===== src/rtl/spu_div_pkg.sv =====
// Shared constants and tag layout for the SPU divider arbiter, its FIFOs and the divider instance.
package spu_div_pkg;

   localparam int DEF_DIV_LAT   = 9;
   localparam int DEF_RES_DEPTH = 16;

   // Tag word travelling alongside each divide: {id, dz}
   localparam int TAG_DZ_BIT = 0;
   localparam int TAG_ID_LSB = 1;

   function automatic int calc_id_w(input int num_req);
      return (num_req > 1) ? $clog2(num_req) : 1;
   endfunction

   function automatic int calc_tag_w(input int num_req);
      return calc_id_w(num_req) + 1;
   endfunction

endpackage


===== src/rtl/spu_div_fifo.sv =====
// Show-ahead synchronous FIFO; the head word is visible on o_dout whenever o_empty is low.
module spu_div_fifo
   import spu_div_pkg::*;
#(
   parameter int WIDTH = 8,
   parameter int DEPTH = 16
) (
   input  logic             core_clk,
   input  logic             rst_n,
   input  logic             i_push,
   input  logic [WIDTH-1:0] i_din,
   input  logic             i_pop,
   output logic [WIDTH-1:0] o_dout,
   output logic             o_full,
   output logic             o_empty
);

   localparam int AW = (DEPTH > 1) ? $clog2(DEPTH) : 1;

   logic [WIDTH-1:0] r_mem [DEPTH];
   logic [AW:0]      r_wr_ptr;
   logic [AW:0]      r_rd_ptr;
   logic             w_do_push;
   logic             w_do_pop;

   assign o_empty   = (r_wr_ptr == r_rd_ptr);
   assign o_full    = (r_wr_ptr[AW] != r_rd_ptr[AW]) && (r_wr_ptr[AW-1:0] == r_rd_ptr[AW-1:0]);
   assign w_do_pop  = i_pop & ~o_empty;
   // A pop frees the head slot in the same edge, so push-on-full is legal when popping.
   assign w_do_push = i_push & (~o_full | w_do_pop);

   always_ff @(posedge core_clk or negedge rst_n) begin
      if (!rst_n) begin
         r_wr_ptr <= '0;
         r_rd_ptr <= '0;
      end else begin
         if (w_do_push) r_wr_ptr <= r_wr_ptr + 1'b1;
         if (w_do_pop)  r_rd_ptr <= r_rd_ptr + 1'b1;
      end
   end

   always_ff @(posedge core_clk) begin
      if (w_do_push) r_mem[r_wr_ptr[AW-1:0]] <= i_din;
   end

   assign o_dout = o_empty ? '0 : r_mem[r_rd_ptr[AW-1:0]];

endmodule


===== src/rtl/spu_div_arbiter.sv =====
// Round-robin front end sharing one pipelined signed divider among NUM_REQ requesters,
// with in-order tag tracking and a credit-protected result FIFO.
module spu_div_arbiter
   import spu_div_pkg::*;
#(
   parameter int NUM_REQ      = 4,
   parameter int DIVIDEND_DW  = 1,
   parameter int DIVISOR_DW   = 10,
   parameter int PRECISION_DW = 14,
   parameter int DIV_LAT      = DEF_DIV_LAT,
   parameter int RES_DEPTH    = DEF_RES_DEPTH,
   localparam int TOTAL_DW    = DIVIDEND_DW + PRECISION_DW,
   localparam int ID_W        = calc_id_w(NUM_REQ)
) (
   input  logic                            core_clk,
   input  logic                            rst_n,
   input  logic [NUM_REQ-1:0]              req_vld,
   output logic [NUM_REQ-1:0]              req_rdy,
   input  logic [NUM_REQ*DIVIDEND_DW-1:0]  req_dividend,
   input  logic [NUM_REQ*DIVISOR_DW-1:0]   req_divisor,
   output logic                            div_vld,
   output logic [DIVIDEND_DW-1:0]          div_data0,
   output logic [DIVISOR_DW-1:0]           div_data1,
   input  logic [TOTAL_DW-1:0]             div_data_out,
   input  logic                            div_ack,
   output logic                            rsp_vld,
   input  logic                            rsp_rdy,
   output logic [TOTAL_DW-1:0]             rsp_data,
   output logic [ID_W-1:0]                 rsp_id,
   output logic                            rsp_dz,
   output logic                            busy,
   output logic                            err
);

   localparam int TAG_W = calc_tag_w(NUM_REQ);
   localparam int RES_W = TOTAL_DW + TAG_W;
   localparam int CNT_W = $clog2(RES_DEPTH + 1);

   if (DIV_LAT < 1 || NUM_REQ < 2 || RES_DEPTH < 2 || (RES_DEPTH & (RES_DEPTH - 1)) != 0) begin : g_bad_cfg
      $error("spu_div_arbiter: illegal parameter combination");
   end

   logic [DIVIDEND_DW-1:0] w_dividend [NUM_REQ];
   logic [DIVISOR_DW-1:0]  w_divisor  [NUM_REQ];

   for (genvar gi = 0; gi < NUM_REQ; gi++) begin : g_unpack
      assign w_dividend[gi] = req_dividend[gi*DIVIDEND_DW +: DIVIDEND_DW];
      assign w_divisor[gi]  = req_divisor[gi*DIVISOR_DW +: DIVISOR_DW];
   end

   logic [ID_W-1:0]        r_rr_ptr;
   logic [CNT_W-1:0]       r_outstanding;
   logic                   r_div_vld;
   logic [DIVIDEND_DW-1:0] r_div_data0;
   logic [DIVISOR_DW-1:0]  r_div_data1;
   logic                   r_err;

   logic [NUM_REQ-1:0] w_grant;
   logic [ID_W-1:0]    w_win_id;
   logic [ID_W-1:0]    w_scan_idx;
   logic               w_found;
   logic               w_credit;
   logic               w_accept;
   logic               w_pop;
   logic               w_win_dz;
   logic [TAG_W-1:0]   w_tag_head;
   logic               w_tag_full;
   logic               w_tag_empty;
   logic               w_ret;
   logic [RES_W-1:0]   w_res_head;
   logic               w_res_full;
   logic               w_res_empty;

   // Scan upward from the round-robin pointer, wrapping at NUM_REQ.
   always_comb begin
      w_grant    = '0;
      w_win_id   = '0;
      w_found    = 1'b0;
      w_scan_idx = r_rr_ptr;
      for (int k = 0; k < NUM_REQ; k++) begin
         if (!w_found && req_vld[w_scan_idx]) begin
            w_found             = 1'b1;
            w_grant[w_scan_idx] = 1'b1;
            w_win_id            = w_scan_idx;
         end
         w_scan_idx = (w_scan_idx == ID_W'(NUM_REQ - 1)) ? '0 : w_scan_idx + 1'b1;
      end
   end

   // Credit uses the registered count only; FIFO fullness can never bind before it does.
   assign w_credit = (r_outstanding < CNT_W'(RES_DEPTH)) & ~w_tag_full & ~w_res_full;
   assign req_rdy  = w_credit ? w_grant : '0;
   assign w_accept = |req_rdy;
   assign w_pop    = rsp_vld & rsp_rdy;
   assign w_win_dz = (w_divisor[w_win_id] == '0);
   assign w_ret    = div_ack & ~w_tag_empty;

   always_ff @(posedge core_clk or negedge rst_n) begin
      if (!rst_n) begin
         r_rr_ptr      <= '0;
         r_outstanding <= '0;
         r_div_vld     <= 1'b0;
         r_div_data0   <= '0;
         r_div_data1   <= '0;
         r_err         <= 1'b0;
      end else begin
         r_div_vld <= w_accept;
         if (w_accept) begin
            r_div_data0 <= w_dividend[w_win_id];
            r_div_data1 <= w_divisor[w_win_id];
            r_rr_ptr    <= (w_win_id == ID_W'(NUM_REQ - 1)) ? '0 : w_win_id + 1'b1;
         end
         unique case ({w_accept, w_pop})
            2'b10:   r_outstanding <= r_outstanding + 1'b1;
            2'b01:   r_outstanding <= r_outstanding - 1'b1;
            default: r_outstanding <= r_outstanding;
         endcase
         if (div_ack && w_tag_empty) r_err <= 1'b1;
      end
   end

   spu_div_fifo #(.WIDTH(TAG_W), .DEPTH(RES_DEPTH)) u_tag_fifo (
      .core_clk (core_clk),
      .rst_n    (rst_n),
      .i_push   (w_accept),
      .i_din    ({w_win_id, w_win_dz}),
      .i_pop    (w_ret),
      .o_dout   (w_tag_head),
      .o_full   (w_tag_full),
      .o_empty  (w_tag_empty)
   );

   spu_div_fifo #(.WIDTH(RES_W), .DEPTH(RES_DEPTH)) u_res_fifo (
      .core_clk (core_clk),
      .rst_n    (rst_n),
      .i_push   (w_ret),
      .i_din    ({div_data_out, w_tag_head}),
      .i_pop    (w_pop),
      .o_dout   (w_res_head),
      .o_full   (w_res_full),
      .o_empty  (w_res_empty)
   );

   assign div_vld   = r_div_vld;
   assign div_data0 = r_div_data0;
   assign div_data1 = r_div_data1;
   assign rsp_vld   = ~w_res_empty;
   assign rsp_data  = w_res_head[TAG_W +: TOTAL_DW];
   assign rsp_id    = w_res_head[TAG_ID_LSB +: ID_W];
   assign rsp_dz    = w_res_head[TAG_DZ_BIT];
   assign busy      = (r_outstanding != '0);
   assign err       = r_err;

endmodule


===== config.mk =====
export PLATFORM = ihp-sg13g2
export DESIGN_NAME = spu_div_arbiter
export DESIGN_NICKNAME = d
export VERILOG_FILES = /design/src/rtl/spu_div_pkg.sv /design/src/rtl/spu_div_fifo.sv /design/src/rtl/spu_div_arbiter.sv
export SDC_FILE = /design/constraint.sdc
export NUM_CORES = 1
export LEC_CHECK = 0
export ABC_AREA = 1
export BUFFER_PORTS_ARGS = -buffer_cell sg13g2_buf_1
export CAP_MARGIN = 20
export CORE_UTILIZATION = 61
export CTS_CLUSTER_DIAMETER = 50
export DETAILED_ROUTE_END_ITERATION = 8
export PLACE_DENSITY = 0.84
export RECOVER_POWER = 25
export SYNTH_ARGS = -nofsm -noshare
export SYNTH_HDL_FRONTEND = slang
export SYNTH_HIERARCHICAL = 1
export SYNTH_SLANG_ARGS = --single-unit

===== constraint.sdc =====
create_clock -name core_clk -period 2.8 [get_ports core_clk]
set_clock_uncertainty 0.1 [all_clocks]
set_input_delay 0.14 -clock core_clk [delete_from_list [all_inputs] [get_ports core_clk]]
set_output_delay 0.14 -clock core_clk [all_outputs]
set_load 0.02 [all_outputs]

==> run metrics, run 1 <==
Gate Count Post-Synth 2488; Crit Path Max Fanout 8; Worst Setup SP r_rr_ptr[0]$_DFFE_PN0P_; WS Path Type reg -> reg; Total Wirelength 88420 um; Crit path largest cell delay 0.24 ns; GRT Residual Overflow 0; register area share after synthesis 48.21%; sw power 8.988 mW; n_taps 0; via count 19520; Worst-Skew Late Latency 0.40 ns; clock transition at the registers of the reported paths 0.02 ns; pin count of the biggest net entering global routing 17; Final setup viols 0; TritonCTS Buffers 74; H-tree depth 4; Die Height 285.3 um; total die area 81380 sq um; antenna cells 0; Internal 18.17 mW; Routability Congestion 0.6019; power per cell area 600.8 nW/um^2; global-route usage over all layers 14.12%; # IOs 104; largest area contributor in the netlist dfrbpq_1; status finished with violations; Crit-path slowest cell dfrbpq_2; Min-Delay Path Depth 4; Max-cap violations 0; Crit path top cell by count nand2_1; vias in the first global route 19070; register share of total power 41.8%; Worst Max-Slew Pin Slew 0.5591 ns; combinational fraction of design power 35.1%; antenna violations before repair 0; Startpoint Class flop; die width 285.3 um; first-pass GRT wire length 135300 um; Hold Vio Cnt, Final 0; worst r2r src r_rr_ptr[0]$_DFFE_PN0P_; period utilisation layout 93.37%; count of buffers from port buffering 103; worst vdd ir 0.01227 V; DP Wirelength 64460 um; Root Buffer Master buf_8; R2R Setup Slk 0.19 ns; clock sinks 376; clk buf depth 3; Rel. slew slack 77.70%; Static Leak 1345 nW; HP Class in -> reg; max-slew violations 0; Tmin final 2.614 ns; top_reg_cell synth dfrbpq_1; Arr. time, crit path 2.79 ns; Netlist Area Pre-Place 38210 sq um; crit path cell chain buf_1 -> nand2_1 -> nand2_1 -> nand2_1 -> nand2_1 -> nor2_2 -> nand2_1 -> nand2_1 -> nand2_2 -> inv_1 -> buf_8 -> buf_1 -> o21ai_1 -> nand2_1 -> nand4_1 -> nor4_2 -> buf_2 -> buf_2 -> nand2_1 -> nand2_1; drt initial violations 1720; worst hold slack 0.04635 ns; count of unique library cells instantiated by Yosys 34; worst path required time 2.98 ns; Ys Warns 5; commonest non-fill, non-tap cell in the layout nand2_1; Yosys reg bits 376; commonest non-fill, non-tap cells in the layout nand2_1 (525), nand3_1 (444), dfrbpq_1 (375), buf_1 (343), tiehi (336); row cnt 65; CORE AREA 61330 sq um; DRT Pass-1 Iters 5; Switching Share 33.10%; pins over their fanout limit 1; failing checks fanout limit; top post-synthesis cells by area dfrbpq_1 (48%), nand3_1 (11%), nand2_1 (9.7%); TritonCTS clock tree done; Synth top area share 48.21%; DR WL/cell 28.16 um; Area growth syn-to-layout 18.30%; Reg-to-Reg End u_tag_fifo/r_mem[6][0]$_DFFE_PP_; worst setup path endpoint u_tag_fifo/r_mem[6][0]$_DFFE_PP_; R2R depth 20; Synth Area per Inst 15.36 sq um; clock network fraction of total power 23.1%; layout cell share with drive strength beyond 1 14.52%; Vias per Instance 6.216; FILL cells 2618; Worst setup EP type flop; total power 27.16 mW; Final nets 3174; Initial Utilization 62.31%; f_max 382.5 MHz; Final ANT Viol Nets 0; residual DRC count 0
registers in the layout, indices dropped and copies added, names as in the netlist, 2 cells and up:
| signal | flops |
|---|---|
| div_data1 | 10 |
| u_res_fifo/r_mem | 288 |
| u_res_fifo/r_wr_ptr | 5 |
| u_res_fifo/r_rd_ptr | 5 |
| u_tag_fifo/r_wr_ptr | 5 |
| u_tag_fifo/r_rd_ptr | 5 |
| r_outstanding | 5 |
| u_tag_fifo/r_mem | 48 |
| r_rr_ptr | 2 |
logic make-up (layout without fill, tap and decap cells):
family | Yosys count | after routing | synth area share (%)
buf+inv | 294 | 612 | 8.704
flops | 376 | 376 | 48.21
simple gates | 1536 | 1536 | 35.56
compound gates | 244 | 244 | 6.055
other cells | 2 | 336 | 0.03799
mux | 7 | 7 | 0.3324
xor+xnor | 29 | 29 | 1.102
how the worst min path moves through the flow:
| stage | slack [ns] | start | endpoint |
|---|---|---|---|
| after detailed placement | 0.18 | u_res_fifo/r_mem[9][2]$_DFFE_PP_ | u_res_fifo/r_mem[9][2]$_DFFE_PP_ |
| after floorplan | 0.14 | rst_n | div_data0$_DFFE_PN0P_ |
| after global placement | 0.17 | u_res_fifo/r_mem[0][5]$_DFFE_PP_ | u_res_fifo/r_mem[0][5]$_DFFE_PP_ |
| after global routing | 0.04 | rsp_rdy | u_res_fifo/r_rd_ptr[0]$_DFFE_PN0P_ |
| after CTS | 0.001 | req_divisor[15] | div_data1[5]$_DFFE_PN0P_ |
| final | 0.05 | rsp_rdy | u_res_fifo/r_rd_ptr[0]$_DFFE_PN0P_ |
worst max-delay path, delay by kind of cell, from the launching register on:
family | cells | cell delay, ns
buf+inv | 6 | 0.82
simple gates | 13 | 1.25
flops | 1 | 0.24
compound gates | 1 | 0.09
power by group through the flow:
stage | Sequential [mW] | Clock [mW] | Combinational (mW)
after global placement | 11.3 | 0 | 8.57
after CTS | 11.3 | 6.25 | 9.27
after floorplan | 11.1 | 0 | 6.49
after global routing | 11.5 | 6.47 | 10.4
final | 11.4 | 6.26 | 9.53
after detailed placement | 11.4 | 0 | 8.90
routing by layer:
layer / vias up / global-route usage (%) / wire (um)
Metal5: - / 0 / 155
Metal4: 13 / 1.223 / 8550
Metal3: 1232 / 20.85 / 36230
Metal2: 8922 / 36.07 / 43490
Metal1: 9352 / - / -
Yosys cell counts (8+ instances only):
cell type and instances:
nand2_1 512, nand3_1 444, dfrbpq_1 376, nand2_2 313, nand2b_1 143, a21oi_1 127
buf_1 117, inv_1 83, o21ai_1 71, a22oi_1 39, nor2_1 38, buf_2 37
buf_8 30, xnor2_1 27, nor2b_1 24, nor3_1 24, buf_16 19, nand4_1 18
nor2_2 8
repair_timing:
action,in CTS,in global routing
endpoints found under the setup margin,0,15
setup buffers,0,4
resized for setup,0,5
hold buffers,36,1
endpoints found under the hold margin,121,1
per-stage QoR:
stage          instances  instance area, sq um   TNS, ns  util [%]  worst slack, ns
3_3_place_gp        2990                 40670         0     66.32           0.3066
3_5_place_dp        2990                 40670         0     66.32          0.09347
6_report            3140                 45200         0     73.71           0.1856
5_1_grt             3140                 45200  -0.03834     73.71         -0.01891
2_1_floorplan       2822                 40640         0         -           0.5191
4_1_cts             3135                 45190         0     73.69           0.1034
cell type report:
cell class | count | area, sq um | area share, %
sequential | 376 | 18420 | 40.75
multi-input combinational | 1816 | 16410 | 36.30
clock buffer | 83 | 3743 | 8.280
timing repair buffer | 419 | 3531 | 7.811
tie | 336 | 2439 | 5.395
inverter | 84 | 469.9 | 1.040
clock inverter | 26 | 188.7 | 0.4174
Power figures use the tool's default switching activity.
==> run 2: changes to the inputs <==
CTS_CLUSTER_SIZE = 7   (was not set)
PLACE_DENSITY = 0.85   (was 0.84)
==> run 2 against run 1 <==
The flow still finishes with violations (fanout limit). Core utilization grew 0.38 points. Routed wire length is essentially flat. Register-to-register slack gained 0.06 ns. Sequential cell count is the same. Highest routed layer unchanged. Combinational power is essentially flat. Final area grew 0.52%. Final cell count grew 0.73%. Critical path depth shrank 11. Die area is the same.
==> run metrics, run 2 (synthesis gave the netlist of run 1 again) <==
status finished with violations; failing checks fanout limit; first-pass GRT wire length 135900 um (+0.44%); clk buf depth 3 (unchanged); R2R Setup Slk 0.25 ns (+0.06 ns); HP Class in -> reg; DP Wirelength 64170 um (-0.45%); Worst-Skew Late Latency 0.40 ns (about the same); power per cell area 601.1 nW/um^2 (about the same); dpl cells 3008 (+0.60%); Total Wirelength 88400 um (about the same); total die area 81380 sq um (unchanged); Startpoint Class flop; Final nets 3203 (+0.91%); layout cell share with drive strength beyond 1 14.10% (-0.42 points); worst hold slack 0.05538 ns (+0.009023 ns); WS Path Type reg -> out; worst path required time 2.56 ns (-0.42 ns); register share of total power 41.6% (-0.2 points); R2R depth 14 (-30%); RSZ-0062 raised after global routing false; pin count of the biggest net entering global routing 17 (unchanged); pins over their fanout limit 1 (unchanged); commonest non-fill, non-tap cells in the layout nand2_1 (522), nand3_1 (444), dfrbpq_1 (376), buf_1 (376), tiehi (336); n_taps 0 (unchanged); TritonCTS Buffers 80 (+8.1%); Final ANT Viol Nets 0 (unchanged); worst r2r src u_res_fifo/r_rd_ptr[3]$_DFFE_PN0P_; period utilisation layout 93.11% (-0.26 points); Rel. slew slack 78.50% (+0.80 points); TritonCTS clock tree done; Crit Path Max Fanout 8 (unchanged); Worst Max-Slew Pin Slew 0.5391 ns (-0.02005 ns); Static Leak 1345 nW (about the same); clock transition at the registers of the reported paths 0.02 ns (about the same); Final Util 74.09% (+0.38 points); max-slew violations 0 (unchanged); Max-cap violations 0 (unchanged); drt initial violations 1609 (-6.5%); GRT Residual Overflow 0 (unchanged); Min-Delay Path Depth 4 (unchanged); setup total negative slack 0 ns (unchanged); Final setup viols 0 (unchanged); Internal 18.34 mW (+0.96%); global-route usage over all layers 14.12% (about the same); Routability Congestion 0.6237 (+3.6%); Reg-to-Reg End u_res_fifo/r_mem[15][3]$_DFFE_PP_; Hold Vio Cnt, Final 0 (unchanged); Switching Share 32.84% (-0.26 points); die width 285.3 um (unchanged); row cnt 65 (unchanged); DRT Pass-1 Iters 5 (unchanged); # IOs 104 (unchanged); antenna violations before repair 0 (unchanged); total power 27.31 mW (+0.57%); Root Buffer Master buf_8; Area growth syn-to-layout 18.92%; fin cells 3163 (+0.73%); Vias per Instance 6.218 (about the same); Arr. time, crit path 2.37 ns (-0.42 ns); CORE AREA 61330 sq um (unchanged); worst vdd ir 0.02016 V (+64%); combinational fraction of design power 34.8% (-0.3 points); residual DRC count 0 (unchanged); clock network fraction of total power 23.6% (+0.5 points); max reg flops 288 (unchanged); H-tree depth 4 (unchanged); Worst setup EP type output pin; Hold Path Origin rsp_rdy; antenna cells 0 (unchanged); vias in the first global route 19240 (+0.88%); Initial Utilization 62.31% (unchanged); via count 19670 (+0.76%); DR WL/cell 27.95 um (-0.75%); Die Height 285.3 um (unchanged); count of buffers from port buffering 103 (unchanged); f_max 383.6 MHz (+0.28%); Hold Path Sink u_res_fifo/r_rd_ptr[4]$_DFFE_PN0P_; sw power 8.968 mW (-0.22%); clock sinks 376 (unchanged); Tmin final 2.607 ns (-0.007411 ns); commonest non-fill, non-tap cell in the layout nand2_1
## run 2: changes by cell type in the layout (fill, tap and decap cells not counted), moves of 2 or more
cell / change
inv_2: -3
buf_8: +2
nand2_1: -3
buf_2: -9
nand2_2: +3
inv_4: -3
dlygate4sd3_1: +2
buf_1: +33
## run 2: repair_timing
item | in CTS | in global routing
hold buffers | 39 | 0
endpoints found under the hold margin | 99 | 0
resized for setup | 0 | 5
endpoints found under the setup margin | 0 | 19
setup buffers | 0 | 7
## run 2: per-layer routing
metal	global-route usage (%)	vias up	wire, um
Metal2	35.67	9078	43840
Metal1	-	9422	-
Metal4	1.165	32	7835
Metal3	21.14	1135	36460
Metal5	0.05097	-	260
## run 2: final cells by class
type,count,area [sq um]
Clock inverter,19,127.0
Fill cell,2549,15890
Sequential cell,376,18420
Clock buffer,90,3930
Inverter,84,471.7
Timing Repair Buffer,442,3642
Multi-Input combinational cell,1816,16410
Tie cell,336,2439
## run 2: critical path: stages, from the launching register on
cell and delay [ns]:
dfrbpq_1 0.28, inv_1 0.12, buf_1 0.21, buf_1 0.22, buf_1 0.24, nand3_1 0.15
nand3_1 0.08, a21oi_1 0.08, nor3_1 0.36, buf_1 0.22
## run 2: through the flow
step | instance area (sq um) | setup slack (ns)
2_1_floorplan | 40640 | 0.5191
3_3_place_gp | 40720 | 0.3277
3_5_place_dp | 40730 | 0.1135
4_1_cts | 45430 | 0.08374
5_1_grt | 45440 | 0.01945
6_report | 45440 | 0.1930
## run 2: worst max-delay path by stage
stage	endpoint	cells after the start	from
after detailed placement	u_tag_fifo/r_mem[10][0]$_DFFE_PP_	23	r_rr_ptr[0]$_DFFE_PN0P_
after global placement	u_tag_fifo/r_mem[7][0]$_DFFE_PP_	20	r_rr_ptr[0]$_DFFE_PN0P_
after global routing	rsp_data[6]	10	u_res_fifo/r_rd_ptr[0]$_DFFE_PN0P_
after floorplan	u_tag_fifo/r_mem[15][0]$_DFFE_PP_	19	r_rr_ptr[0]$_DFFE_PN0P_
after CTS	u_tag_fifo/r_mem[3][0]$_DFFE_PP_	23	r_rr_ptr[0]$_DFFE_PN0P_
final	rsp_data[3]	9	u_res_fifo/r_rd_ptr[1]$_DFFE_PN0P_
## run 2: power by group through the flow
stage                     combinational, mW  sequential (mW)  clock (mW)
after detailed placement               8.85             11.4           0
final                                  9.51             11.4        6.45
after global placement                 8.53             11.3           0
after CTS                              9.26             11.3        6.44
after floorplan                        6.49             11.1           0
after global routing                   10.4             11.5        6.66
==> run 3: changes to the inputs <==
CTS_BUF_LIST = sg13g2_buf_16   (was not set)
==> run 3 against run 2 <==
Critical path type unchanged. Clock power decreased by 2%. Sequential power about the same. Via count decreased by 1.6%. Critical endpoint is now rsp_data[6]. The flow still finishes with violations (fanout limit). Largest cell class unchanged. First-iteration DRC count decreased by 3.4%.
==> run metrics, run 3 (synthesis gave the netlist of run 1 again) <==
status finished with violations; failing checks fanout limit; Total Wirelength 87040 um (-1.5%); TritonCTS clock tree done; crit path cell chain inv_1 -> nor2_1 -> buf_1 -> buf_1 -> a22oi_1 -> nand3_1 -> a21oi_1 -> nor3_1 -> buf_1; worst r2r src u_res_fifo/r_rd_ptr[1]$_DFFE_PN0P_; clock transition at the registers of the reported paths 0.02 ns (about the same); TritonCTS Buffers 80 (unchanged); Worst-Skew Late Latency 0.31 ns (-0.09 ns); Arr. time, crit path 2.34 ns (-0.03 ns); antenna violations before repair 0 (unchanged); Hold Vio Cnt, Final 0 (unchanged); # IOs 104 (unchanged); count of buffers from port buffering 103 (unchanged); WS Path Type reg -> out; worst path required time 2.56 ns (about the same); Vias per Instance 6.171 (-0.76%); total die area 81380 sq um (unchanged); die width 285.3 um (unchanged); worst vdd ir 0.02032 V (+0.83%); period utilisation layout 92.28% (-0.83 points); row cnt 65 (unchanged); clock sinks 376 (unchanged); clk buf depth 3 (unchanged); multi-input logic area 16410 sq um (unchanged); DR WL/cell 27.75 um (-0.69%); Area growth syn-to-layout 17.78%; Hold Path Origin div_data_out[5]; power per cell area 598.8 nW/um^2 (-0.37%); first-pass GRT wire length 134000 um (-1.4%); residual DRC count 0 (unchanged); Worst Max-Slew Pin Slew 0.5487 ns (+0.009595 ns); Static Leak 1353 nW (+0.58%); Switching Share 32.98% (+0.15 points); n_taps 0 (unchanged); Crit-path slowest cell nor2_1; Crit path largest cell delay 0.42 ns (+0.06 ns); HP Class in -> reg; pin count of the biggest net entering global routing 17 (unchanged); pins over their fanout limit 1 (unchanged); register area 18420 sq um (unchanged); worst hold slack 0.04068 ns (-0.01470 ns); Worst setup EP type output pin; combinational fraction of design power 34.3% (-0.5 points); Rel. slew slack 78.12% (-0.38 points); Max-cap violations 0 (unchanged); DR WL Metal4 6948 um (-11%); global-route usage over all layers 13.91% (-0.21 points); Metal3 Wirelength 36360 um (-0.26%); commonest non-fill, non-tap cell in the layout nand2_1; sw power 8.889 mW (-0.88%); H-tree depth 4 (unchanged); Die Height 285.3 um (unchanged); Crit path top cell by count buf_1; dpl cells 3008 (unchanged); antenna cells 0 (unchanged); GRT Residual Overflow 0 (unchanged); Tmin final 2.584 ns (-0.02330 ns); Crit Path Max Fanout 8 (unchanged); DP Wirelength 64170 um (unchanged); f_max 387.0 MHz (+0.90%); vias in the first global route 19090 (-0.76%); fin cells 3136 (-0.85%); layout cell share with drive strength beyond 1 14.19% (+0.090 points); Final nets 3176 (-0.84%); WL Metal2 43530 um (-0.72%); RSZ-0062 raised after global routing false; Routability Congestion 0.6237 (unchanged); Internal 18.06 mW (-1.5%); FILL cells 2623 (+2.9%); DRT Pass-1 Iters 5 (unchanged); Startpoint Class flop; DR top layer Metal5; Root Buffer Master buf_16; Final ANT Viol Nets 0 (unchanged); setup total negative slack 0 ns (unchanged); max-slew violations 0 (unchanged); via count 19350 (-1.6%); max reg flops 288 (unchanged); Initial Utilization 62.31% (unchanged); clock network fraction of total power 23.5% (about the same); CORE AREA 61330 sq um (unchanged); Final setup viols 0 (unchanged); commonest non-fill, non-tap cells in the layout nand2_1 (521), nand3_1 (444), dfrbpq_1 (376), buf_1 (370), tiehi (336); register share of total power 42.1% (+0.5 points); drt initial violations 1555 (-3.4%); Worst Setup SP u_res_fifo/r_rd_ptr[1]$_DFFE_PN0P_
run 3: cell types whose count changed in the layout (fill, tap and decap cells not counted), sizes merged:
cell,change
buf,-13
dlygate4sd3,-20
inv,+6
run 3: repair_timing:
| action | 4_1_cts | 5_1_grt |
|---|---|---|
| hold endpoints to repair | 35 | 0 |
| endpoints found under the setup margin | 0 | 16 |
| hold buffers | 19 | 0 |
| resized for setup | 0 | 3 |
| setup buffers | 0 | 0 |
run 3: area by class of cell:
type | instances | area share [%]
sequential | 376 | 40.93
multi-input combinational | 1816 | 36.46
clock buffer | 84 | 8.466
timing repair buffer | 415 | 7.249
tie | 336 | 5.418
inverter | 84 | 1.048
clock inverter | 25 | 0.4273
run 3: power groups by stage:
| stage | Sequential, mW | Clock, mW | Combinational [mW] |
|---|---|---|---|
| 2_1_floorplan | 11.1 | 0 | 6.49 |
| 3_3_place_gp | 11.3 | 0 | 8.53 |
| 3_5_place_dp | 11.4 | 0 | 8.85 |
| 4_1_cts | 11.3 | 6.33 | 9.07 |
| 5_1_grt | 11.5 | 6.55 | 10.1 |
| 6_report | 11.4 | 6.34 | 9.25 |
run 3: path summary, 6_finish.rpt:
check                                                endpoint  slack (ns)  depth (start not counted)
hold reg to reg                               err$_DFFE_PN0P_        0.18                          1
setup reg to reg            u_res_fifo/r_mem[15][3]$_DFFE_PP_        0.26                         14
max in group asynchronous  u_res_fifo/r_wr_ptr[2]$_DFFE_PN0P_        1.96                          3
min in group asynchronous                     err$_DFFE_PN0P_        0.08                          1
hold / removal               u_res_fifo/r_mem[3][8]$_DFFE_PP_        0.04                          3
setup / recovery                                  rsp_data[6]        0.22                          9
run 3: per-layer routing:
metal / up-vias / GRT usage (%)
Metal3: 1005 / 20.99
Metal1: 9368 / -
Metal5: - / 0.04247
Metal2: 8960 / 35.17
Metal4: 18 / 0.9276
run 3: metrics by stage:
stage	utilization, %	power [mW]	cell area, sq um	worst slack, ns
finish	73.39	26.95	45010	0.2163
global route	73.39	28.15	45010	0.008370
CTS	73.45	26.73	45040	0.08182
detailed placement	66.42	20.21	40730	0.1135
global placement	66.41	19.82	40720	0.3277
floorplan	-	17.58	40640	0.5191
run 3: worst max-delay path, delay by kind of cell, from the launching register on:
kind	cells	cell delay (ns)
flip-flops	1	0.34
AO/OA/AOI/OAI	2	0.21
buffers and inverters	4	0.81
AND/OR/NAND/NOR	3	0.68
